**src/rtl/dpram_burst_reader_pkg.sv**
```systemverilog
// Shared state encoding and the read-credit check for the dual-port RAM burst reader.
package dpram_burst_reader_pkg;

  typedef enum logic [1:0] {
    IDLE  = 2'd0,
    RUN   = 2'd1,
    DRAIN = 2'd2
  } state_t;

  // A read may be issued only if the word it returns is guaranteed a FIFO slot.
  function automatic logic credit_ok(input logic [1:0] count,
                                     input logic       inflight,
                                     input logic       pop);
    logic [2:0] level;
    level = {1'b0, count} + {2'b00, inflight} - {2'b00, pop};
    return level < 3'd2;
  endfunction

endpackage

```
**src/rtl/dpram_skid_fifo.sv**
```systemverilog
// Two-entry FIFO that catches RAM read data so the output stream can stall freely.
module dpram_skid_fifo #(
  parameter int dw = 33
) (
  input  logic          clock,
  input  logic          reset,
  input  logic          push,
  input  logic          pop,
  input  logic [dw-1:0] din,
  output logic [dw-1:0] dout,
  output logic [1:0]    count,
  output logic          empty,
  output logic          full
);

  logic [dw-1:0] mem_q [2];
  logic [dw-1:0] mem_d [2];
  logic          wr_ptr_q, wr_ptr_d;
  logic          rd_ptr_q, rd_ptr_d;
  logic [1:0]    count_q, count_d;

  always_comb begin
    mem_d    = mem_q;
    wr_ptr_d = wr_ptr_q;
    rd_ptr_d = rd_ptr_q;
    if (push) begin
      mem_d[wr_ptr_q] = din;
      wr_ptr_d        = ~wr_ptr_q;
    end
    if (pop) begin
      rd_ptr_d = ~rd_ptr_q;
    end
    count_d = count_q + {1'b0, push} - {1'b0, pop};
  end

  always_ff @(posedge clock or posedge reset) begin
    if (reset) begin
      mem_q    <= '{default: '0};
      wr_ptr_q <= 1'b0;
      rd_ptr_q <= 1'b0;
      count_q  <= 2'd0;
    end else begin
      mem_q    <= mem_d;
      wr_ptr_q <= wr_ptr_d;
      rd_ptr_q <= rd_ptr_d;
      count_q  <= count_d;
    end
  end

  assign dout  = mem_q[rd_ptr_q];
  assign count = count_q;
  assign empty = (count_q == 2'd0);
  assign full  = (count_q == 2'd2);

endmodule

```
**src/rtl/dpram_burst_reader.sv**
```systemverilog
// Burst read engine: walks one RAM port from a start address and streams the
// words out over valid/ready, absorbing the one-clock RAM read latency.
module dpram_burst_reader
  import dpram_burst_reader_pkg::*;
#(
  parameter int depth = 8,
  parameter int width = 32
) (
  input  logic             clock,
  input  logic             reset,
  input  logic             cmd_valid,
  output logic             cmd_ready,
  input  logic [depth-1:0] cmd_addr,
  input  logic [depth:0]   cmd_len,
  output logic [depth-1:0] ram_address,
  input  logic [width-1:0] ram_q,
  output logic             out_valid,
  input  logic             out_ready,
  output logic [width-1:0] out_data,
  output logic             out_last,
  output logic             busy,
  output logic             done
);

  state_t             state_q, state_d;
  logic [depth-1:0]   rd_ptr_q, rd_ptr_d;
  logic [depth:0]     remaining_q, remaining_d;
  logic               inflight_q, inflight_d;
  logic               tag_last_q, tag_last_d;
  logic               zero_done_q, zero_done_d;
  logic               drain_done;
  logic               issue;
  logic               pop;
  logic [width:0]     fifo_dout;
  logic [1:0]         fifo_count;
  logic               fifo_empty;
  logic               fifo_full;

  assign pop = out_valid & out_ready;
  // The full term is redundant with the credit check; it keeps a stray issue from ever overrunning the FIFO.
  assign issue = (state_q == RUN) && (remaining_q != '0)
               && credit_ok(fifo_count, inflight_q, pop) && !(fifo_full && !pop);

  always_comb begin
    state_d     = state_q;
    rd_ptr_d    = rd_ptr_q;
    remaining_d = remaining_q;
    inflight_d  = 1'b0;
    tag_last_d  = tag_last_q;
    zero_done_d = 1'b0;
    drain_done  = 1'b0;
    case (state_q)
      IDLE: begin
        if (cmd_valid) begin
          rd_ptr_d    = cmd_addr;
          remaining_d = cmd_len;
          if (cmd_len == '0) begin
            zero_done_d = 1'b1;
          end else begin
            state_d = RUN;
          end
        end
      end
      RUN: begin
        if (issue) begin
          rd_ptr_d    = rd_ptr_q + depth'(1);
          remaining_d = remaining_q - (depth+1)'(1);
          inflight_d  = 1'b1;
          tag_last_d  = (remaining_q == (depth+1)'(1));
        end
        if (remaining_q == '0) begin
          state_d = DRAIN;
        end
      end
      DRAIN: begin
        if (fifo_empty && !inflight_q) begin
          state_d    = IDLE;
          drain_done = 1'b1;
        end
      end
      default: state_d = IDLE;
    endcase
  end

  always_ff @(posedge clock or posedge reset) begin
    if (reset) begin
      state_q     <= IDLE;
      rd_ptr_q    <= '0;
      remaining_q <= '0;
      inflight_q  <= 1'b0;
      tag_last_q  <= 1'b0;
      zero_done_q <= 1'b0;
    end else begin
      state_q     <= state_d;
      rd_ptr_q    <= rd_ptr_d;
      remaining_q <= remaining_d;
      inflight_q  <= inflight_d;
      tag_last_q  <= tag_last_d;
      zero_done_q <= zero_done_d;
    end
  end

  dpram_skid_fifo #(
    .dw(width + 1)
  ) u_fifo (
    .clock (clock),
    .reset (reset),
    .push  (inflight_q),
    .pop   (pop),
    .din   ({tag_last_q, ram_q}),
    .dout  (fifo_dout),
    .count (fifo_count),
    .empty (fifo_empty),
    .full  (fifo_full)
  );

  assign ram_address = rd_ptr_q;
  assign cmd_ready   = (state_q == IDLE);
  assign busy        = (state_q != IDLE);
  assign done        = drain_done | zero_done_q;
  assign out_valid   = !fifo_empty;
  assign out_last    = fifo_dout[width];
  assign out_data    = fifo_dout[width-1:0];

endmodule

```
**config.mk**
```make
export PLATFORM = ihp-sg13g2
export DESIGN_NAME = dpram_burst_reader
export DESIGN_NICKNAME = d
export VERILOG_FILES = /design/src/rtl/dpram_burst_reader_pkg.sv /design/src/rtl/dpram_skid_fifo.sv /design/src/rtl/dpram_burst_reader.sv
export SDC_FILE = /design/constraint.sdc
export NUM_CORES = 1
export LEC_CHECK = 0
export BUFFER_PORTS_ARGS = -buffer_cell sg13g2_buf_2
export CORE_MARGIN = 20
export CORE_UTILIZATION = 55
export CTS_BUF_LIST = sg13g2_buf_4 sg13g2_buf_8 sg13g2_buf_16
export CTS_CLUSTER_DIAMETER = 30
export DETAILED_ROUTE_END_ITERATION = 10
export MAX_ROUTING_LAYER = Metal4
export PLACE_DENSITY = 0.91
export SYNTH_ARGS = -nofsm -noshare
export SYNTH_HDL_FRONTEND = slang
export SYNTH_HIERARCHICAL = 1
export SYNTH_SLANG_ARGS = --single-unit
export TNS_END_PERCENT = 1
```
**constraint.sdc**
```tcl
create_clock -name clock -period 1.8 [get_ports clock]
set_input_delay 0 -clock clock [delete_from_list [all_inputs] [get_ports clock]]
set_output_delay 0 -clock clock [all_outputs]
set_load 0.005 [all_outputs]
```
==> qor.yml, run 1 <==
numCtsBuffers: 17
violations: "max-fanout violations"
clock_power_share: 0.203
via_per_inst: 6.56
grt_max_degree: 17
yosysUniqueCellTypes: 33
finalClockSkew_ns: 0.00438
setup_ws_ns: 0.0993
synth_nets: 427
synth_top_area_cell: "dfrbpq_1"
slew_headroom: 0.831
grt_pass1_wl_microns: 28400
ys_warn_count: 4
rsz0062_at_grt: "false"
seqCellArea_sq_um: 4510
diodes: 0
synth_compound_area_frac: 0.0668
gp_congestion: 0.697
synth_comb_area_leader: "multiplexers"
cts-root-buf: "buf_4"
io_pins: 98
grt_pass1_vias: 3921
core_area_sq_um: 14300
htree_levels: 4
avgRoutedWirePerCell_microns: 32.8
setup_violations: 0
synth_area_leaders: "dfrbpq_1 55%, mux2_1 21%, o21ai_1 3.0%"
required_ns: 2.14
fin_crit_sh: 0.945
pre_cts_ws_ns: 0.325
clk_latency_ns: 0.46
drv_cap: 0
synth_flop_cell: "dfrbpq_1"
slew_violations: 0
path_clk_slew_ns: 0.04
p_per_area_nw_per_um2: 918
io_buffers: 97
synth_area_sq_um: 8260
finalNetCount: 620
combinationalPowerShare: 0.329
hold_slack_ns: 0.102
synth.top_cell.area_share: 0.546
start_util: 0.578
synth_xor_xnor_area_share: 0.0105
p_leak_nw: 328
status: "finished with violations"
first_pass_iters: 4
hp-class: "primary input to register"
yosysMostFrequentCell: "mux2_1"
fin_crit_ns: 1.70
syn_inst: 374
antenna_found_initial: 0
drt_wl_total_microns: 18700
pwr-share-seq: 0.467
fill_cells: 537
maxClockFrequency_mhz: 588
swShare: 0.261
drt_iter0_drc: 297
p_sw_mw: 2.56
die_area_sq_um: 26400
crit_path_end_kind: "register"
tns_ns: 0
synthToLayoutAreaGrowth_pct: 29.7
taps: 0
die_x_microns: 163
hold_viol: 0
yosys.area_share.simple: 0.103
multi_input_area_sq_um: 3290
critical_path_peak_fanout: 8
cts_tree: "built"
internal_power_mw: 7.27
track_usage: 0.135
dpl.hpwl_microns: 12000
synthTopCellsByCount: "96 x mux2_1, 92 x dfrbpq_1, 27 x o21ai_1"
antenna_left: 0
syn_area_per_cell_sq_um: 22.1
finish.utilization: 0.750
cts_sinks: 92
ir_drop_uv: 9430
drv_fanout: 1
arrival_ns: 2.04
synth-seq-cells: 92
muxShareOfSynthArea: 0.218
vias: 3730
gr-total-overflow: 0
tightest_slew_ns: 0.423
drc: 0
final_layout_size_suffix_gt1_frac: 0.221
start_kind: "register"
chipHeight_microns: 163
yosysSeqAreaShare: 0.546
num_rows: 31
cts_buffer_depth: 2
crit_type: "register to register"
-- cell families (layout without fill, tap and decap cells) --
group / count (synthesis) / after routing
xor+xnor: 6 / 6
simple gates: 88 / 88
flops: 92 / 92
compound gates: 56 / 56
mux: 99 / 99
buf+inv: 33 / 228
-- registers in the layout, summed over array words and instances (netlist names) --
register and flops:
u_fifo/mem_q 66, remaining_q 9, state_q 2, ram_address 8, u_fifo/wr_ptr_q 1, tag_last_q 1, inflight_q 1, u_fifo/count 2
zero_done_q 1, u_fifo/rd_ptr_q 1
-- layer usage --
metal   track usage  wire (microns)  vias to the layer above
Metal1            -               -                     1814
Metal2        0.266           10400                     1797
Metal3        0.135            7460                      119
Metal4      0.00261             763                        0
Metal5            -               0                        -
-- final timing paths --
| check | startpoint | to | slack (ns) | cells past startpoint |
|---|---|---|---|---|
| worst max register to register | remaining_q[0] | remaining_q[4] | 0.1 | 6 |
| worst max-delay path | remaining_q[0] | remaining_q[4] | 0.1 | 6 |
| min in group asynchronous | reset | u_fifo/mem_q[59] | 0.23 | 3 |
| worst min register to register | tag_last_q | tag_last_q | 0.30 | 2 |
| max in group asynchronous | reset | u_fifo/mem_q[17] | 1.05 | 5 |
| worst min-delay path | ram_q[25] | u_fifo/mem_q[58] | 0.10 | 3 |
-- cells in the final DEF (no fill, tap or decap) --
cell type,instances
a21o_1,5
a21oi_1,16
a221oi_1,3
a22oi_1,5
and2_1,6
and3_1,2
and4_1,3
buf_1,41
buf_16,16
buf_2,99
buf_4,1
dfrbpq_1,92
dlygate4sd3_1,54
inv_1,16
inv_2,1
mux2_1,96
mux2_2,3
nand2_1,8
nand2_2,3
nand2b_1,5
nand3_1,11
nand3b_1,1
nand4_1,6
nor2_1,17
nor2b_1,2
nor2b_2,2
nor3_1,10
nor4_1,7
nor4_2,1
o21ai_1,27
or4_1,4
xnor2_1,3
xor2_1,3
-- stage by stage --
stage	area, sq um	total power [mW]	cells
after floorplan	8260	6.71	374
after global placement	9040	7.44	491
after global routing	10700	10.3	569
after CTS	10700	9.70	566
after detailed placement	9040	7.56	491
final	10700	9.83	569
-- power by group through the flow --
| stage | sequential [mW] | clock [mW] | combinational (mW) |
|---|---|---|---|
| floorplan | 4.46 | 0 | 2.26 |
| global placement | 4.53 | 0 | 2.91 |
| detailed placement | 4.58 | 0 | 2.98 |
| CTS | 4.56 | 2.01 | 3.13 |
| global route | 4.67 | 2.10 | 3.50 |
| finish | 4.60 | 2.00 | 3.24 |
-- worst max-delay path, stage by stage, from the launching register on --
cell and delay, ns:
dfrbpq_1 0.25, nor4_2 0.27, and3_1 0.31, nand2_2 0.13, and2_1 0.15, a22oi_1 0.09
dlygate4sd3_1 0.38
-- cell type report --
| class | count | share of cell area |
|---|---|---|
| clock buffer | 17 | 0.0691 |
| clock inverter | 4 | 0.00203 |
| inverter | 13 | 0.00678 |
| multi-input combinational | 249 | 0.307 |
| sequential | 92 | 0.421 |
| timing repair buffer | 194 | 0.194 |
-- timing repair --
item,4_1_cts,5_1_grt
endpoints found under the setup margin,0,1
gates resized for setup,0,0
hold buffers,54,0
setup buffers,0,3
endpoints found under the hold margin,89,0
Note: power is estimated with default switching activity, not from simulation.
==> run 2, diff against run 1 <==
- ABC_AREA: unset -> 1
- SYNTH_HIERARCHICAL: 1 -> unset
==> run 2 against run 1 <==
Effect of this change:
- the run still ends with max-fanout violations unresolved
- cell area grew 1.0%
- critical endpoint is now remaining_q[6]
- sequential cell count is the same
- sequential power shrank 2%
- synthesized area shrank 0.73%
- total power shrank 5.0%
- first-iteration DRC count shrank 26%
- maximum frequency grew 7.9%
- clock skew grew 0.0028 ns
- wire length shrank 11%
==> qor.yml, run 2 <==
status: "finished with violations"
violations: "max-fanout violations"
drv_fanout: 1
critical_path_peak_fanout: 7
grt_pass1_wl_microns: 26600
taps: 0
fin_crit_ns: 1.58
start_kind: "register"
ff2ff_setup_slack_ns: 0.22
num_rows: 31
arrival_ns: 1.91
layout_common_cells: "99 x buf_2, 92 x dfrbpq_1, 83 x nand2_1"
slowest_stage: "dfrbpq_1"
ctsResizeCount: 0
drt_iter0_drc: 220
grt_pass1_vias: 4202
cts_setup_buffers: 0
slew_headroom: 0.869
antenna_found_initial: 0
reg2reg_depth: 9
grt_max_degree: 17
synth_nets: 552
required_ns: 2.14
tns_ns: 0
holdPathStages: 4
min_from: "ram_q[26]"
vias: 4024
chipHeight_microns: 162
track_usage: 0.121
ir_drop_uv: 15100
synth-seq-cells: 92
p_leak_nw: 313
slew_violations: 0
maxClockFrequency_mhz: 634
cts_buffer_depth: 2
die_x_microns: 162
syn_inst: 499
path_clk_slew_ns: 0.04
antenna_left: 0
hold_slack_ns: 0.108
finalNetCount: 745
multi_input_area_sq_um: 3120
start_util: 0.576
diodes: 0
clk_latency_ns: 0.46
io_pins: 98
synth_flop_cell: "dfrbpq_1"
synth_area_sq_um: 8200
cts-root-buf: "buf_4"
io_buffers: 97
setup_violations: 0
fill_cells: 562
gr-total-overflow: 0
synth.top_cell.area_share: 0.550
drc: 0
crit_type: "register to register"
final_layout_size_suffix_gt1_frac: 0.195
dp_cells: 620
cp_cell_sequence: "nor2_2 > nand3_1 > nor3_2 > nand3_1 > a21oi_2 > nor2_2 > buf_1 > nor2_1 > nor2_1"
finalNonFillerCells: 694
tightest_slew_ns: 0.327
drv_cap: 0
dpl.hpwl_microns: 11900
die_area_sq_um: 26300
p_per_area_nw_per_um2: 863
final_common_cell: "buf_2"
numCtsBuffers: 17
cts_tree: "built"
rsz0062_at_grt: "false"
fin_crit_sh: 0.876
htree_levels: 4
finalClockSkew_ns: 0.00719
synth_top_area_cell: "dfrbpq_1"
synth_area_leaders: "dfrbpq_1 55%, o21ai_1 8.5%, nand2_1 7.4%"
drt_wl_total_microns: 16600
cts_sinks: 92
crit_path_max_incr_delay_ns: 0.22
r2r_start: "remaining_q[0]"
hp-class: "primary input to register"
avgRoutedWirePerCell_microns: 23.9
largest_reg_flops: 66
synthTopCellsByCount: "92 x dfrbpq_1, 83 x nand2_1, 77 x o21ai_1"
via_per_inst: 5.80
yosysUniqueCellTypes: 28
whs_endpoint: "u_fifo.mem_q[59]"
yosysMostFrequentCell: "dfrbpq_1"
syn_area_per_cell_sq_um: 16.4
crit_path_end_kind: "register"
yosysSeqAreaShare: 0.550
ys_warn_count: 1
synthToLayoutAreaGrowth_pct: 32.0
core_area_sq_um: 14200
rr_endpoint: "remaining_q[6]"
seqCellArea_sq_um: 4510
gp_congestion: 0.681
first_pass_iters: 4
hold_viol: 0
top_register: "u_fifo.mem_q"
==> run 2: metal layers <==
metal	share of wire	wire length (microns)	up-vias	GRT usage
Metal1	-	-	2078	-
Metal2	0.56	9310	1840	0.239
Metal3	0.41	6770	106	0.124
Metal4	0.031	509	0	0
Metal5	0	0	-	-
==> run 2: worst max-delay path by stage <==
stage	from	endpoint	slack (ns)
floorplan	reset	inflight_q	0.004
global placement	remaining_q[0]	remaining_q[6]	0.37
detailed placement	remaining_q[0]	remaining_q[6]	0.24
CTS	remaining_q[0]	remaining_q[6]	0.23
global route	remaining_q[0]	remaining_q[6]	0.05
finish	remaining_q[0]	remaining_q[6]	0.22
==> run 2: logic make-up after synthesis <==
| logic type | synth area share |
|---|---|
| mux | 0.0731 |
| xor+xnor | 0.0142 |
| simple gates | 0.182 |
| flops | 0.550 |
| compound gates | 0.110 |
| buf+inv | 0.0700 |
==> run 2: worst max-delay path, delay by kind of cell (launching register included) <==
family	cells	cell delay [ns]
AO/OA/AOI/OAI	1	0.16
AND/OR/NAND/NOR	7	0.88
flip-flops	1	0.22
buffers and inverters	1	0.18
==> run 2: metrics by stage <==
step	area, sq um	utilization	setup WS (ns)	total power, mW
2_1_floorplan	8200	-	0.00394	6.29
3_3_place_gp	9190	0.646	0.371	7.12
3_5_place_dp	9190	0.646	0.235	7.28
4_1_cts	10800	0.760	0.229	9.35
5_1_grt	10800	0.760	0.0513	9.87
6_report	10800	0.760	0.224	9.34
==> run 2: layout make-up <==
class	instances	share of cell area
Sequential cell	92	0.417
Inverter	56	0.0283
Clock inverter	4	0.00201
Multi-Input combinational cell	323	0.288
Clock buffer	17	0.0684
Timing Repair Buffer	202	0.197
==> run 2: what timing repair did <==
action                                 4_1_cts  5_1_grt
hold buffers                                53        0
endpoints found under the hold margin       91        0
setup endpoints to repair                    0        0
==> run 2: report_power, final <==
group	total [mW]	switching [mW]	internal, mW
Combinational	2.86	1.48	1.38
Clock	1.97	0.603	1.36
Sequential	4.51	0.407	4.10
==> run 3, diff against run 2 <==
- CTS_BUF_LIST: sg13g2_buf_4 sg13g2_buf_8 sg13g2_buf_16 -> unset
- HOLD_SLACK_MARGIN: unset -> 0.15
==> run 3 against run 2 <==
Effect of this change:
- the run still ends with max-fanout violations unresolved
- sequential cell count is the same
- non-clock buffer count is the same
- combinational power is essentially flat
- global-route usage shrank 0.17 points
- clock power shrank 41%
- maximum frequency shrank 0.39%
- total power shrank 8.5%
- sequential power is essentially flat
==> qor.yml, run 3 (synthesis gave the netlist of run 2 again) <==
status: "finished with violations"
violations: "max-fanout violations"
drc: 0
dp_cells: 620
final_common_cell: "buf_2"
design_area_sq_um: 10500
io_buffers: 97
critical_path_peak_fanout: 7
dpl-instance-area_sq_um: 9190
arrival_ns: 1.80
holdPathStages: 4
hold_slack_ns: 0.229
use_metal4: 0
cts_tree: "built"
numCtsBuffers: 17
avgRoutedWirePerCell_microns: 23.5
cts-root-buf: "buf_4"
maxClockFrequency_mhz: 632
setup_violations: 0
antenna_found_initial: 0
start_util: 0.576
r2r_start: "remaining_q[0]"
swShare: 0.279
grt_pass1_vias: 4216
final_layout_size_suffix_gt1_frac: 0.195
internal_power_mw: 6.16
slew_headroom: 0.876
fin_crit_sh: 0.879
gp_congestion: 0.681
clk_latency_ns: 0.34
cts_buffer_depth: 2
die_x_microns: 162
path_delay_family: "simple AND/OR/NAND/NOR gates"
p_leak_nw: 320
core_area_sq_um: 14200
crit_start: "remaining_q[0]"
finalClockSkew_ns: 0.00630
path_buf_inv: 1
chipHeight_microns: 162
tns_ns: 0
required_ns: 2.02
ir_drop_uv: 14000
ctsResizeCount: 0
antenna_left: 0
htree_levels: 4
track_usage: 0.120
min_from: "ram_q[26]"
pwr-share-seq: 0.528
finalNetCount: 745
cp_cell_sequence: "nor2_2 > nand3_1 > nor3_2 > nand3_1 > a21oi_2 > nor2_2 > buf_1 > nor2_1 > nor2_1"
top_usage_layer: "Metal2"
path_clk_slew_ns: 0.04
slew_violations: 0
vias: 3989
grt_util_metal3: 0.123
gr-total-overflow: 0
tightest_slew_ns: 0.311
crit_path_max_incr_delay_ns: 0.23
largest_reg_flops: 66
ff2ff_setup_slack_ns: 0.22
taps: 0
crit_type: "register to register"
io_pins: 98
synthToLayoutAreaGrowth_pct: 27.7
hold_viol: 0
fin_crit_ns: 1.58
whs_endpoint: "u_fifo.mem_q[59]"
reg2reg_depth: 9
start_kind: "register"
drt_iter0_drc: 169
grtUsagemetal2: 0.235
crit_path_end_kind: "register"
die_area_sq_um: 26300
drt_wl_total_microns: 16300
drv_fanout: 1
clock_power_share: 0.137
via_per_inst: 5.75
hp-class: "primary input to register"
grt_pass1_wl_microns: 26400
layout_common_cells: "99 x buf_2, 92 x dfrbpq_1, 83 x nand2_1"
rsz0062_at_grt: "false"
first_pass_iters: 4
p_sw_mw: 2.38
slowest_stage: "dfrbpq_1"
rr_endpoint: "remaining_q[6]"
finalNonFillerCells: 694
top_register: "u_fifo.mem_q"
num_rows: 31
cts_sinks: 92
diodes: 0
grt_max_degree: 17
combinationalPowerShare: 0.335
p_per_area_nw_per_um2: 816
drv_cap: 0
dpl.hpwl_microns: 11900
run 3: changes by cell type in the layout (fill, tap and decap cells not counted):
cell	before	now
buf_16	16	0
buf_8	0	16
run 3: power groups by stage:
stage | logic [mW] | clock network (mW) | registers (mW)
2_1_floorplan | 1.88 | 0 | 4.41
3_3_place_gp | 2.65 | 0 | 4.48
3_5_place_dp | 2.76 | 0 | 4.52
4_1_cts | 2.85 | 1.20 | 4.50
5_1_grt | 3.21 | 1.26 | 4.59
6_report | 2.86 | 1.17 | 4.51
run 3: stage by stage:
| step | utilization | total power, mW | setup slack, ns |
|---|---|---|---|
| final | 0.736 | 8.54 | 0.218 |
| after global routing | 0.736 | 9.06 | 0.0559 |
| after CTS | 0.736 | 8.55 | 0.229 |
| after detailed placement | 0.646 | 7.28 | 0.235 |
| after global placement | 0.646 | 7.12 | 0.371 |
| after floorplan | - | 6.29 | 0.00394 |
run 3: routing by layer:
metal | part of all wire | wire [microns]
Metal2 | 0.57 | 9270
Metal3 | 0.41 | 6670
Metal4 | 0.021 | 350
Metal5 | 0 | 0
run 3: cell type report:
cell class,instances,area (sq um)
multi-input cells,323,3120
fillers,608,3760
flip-flops and latches,92,4510
clock buffers,17,392
inverters,56,307
repair buffers,202,2130
clock inverters,4,21.8
run 3: worst max path at each step:
stage,endpoint,cells past startpoint
final,remaining_q[6],9
after global routing,remaining_q[6],9
after CTS,remaining_q[6],9
after detailed placement,remaining_q[6],9
after global placement,remaining_q[6],9
after floorplan,inflight_q,1
run 3: worst min-delay path: cells and delay by family:
kind            cells  cell delay [ns]
buf+inv             3             0.47
compound gates      1             0.06
run 3: what timing repair did:
item,4_1_cts,5_1_grt
hold buffers,53,0
setup buffers,0,0
hold endpoints to repair,91,0
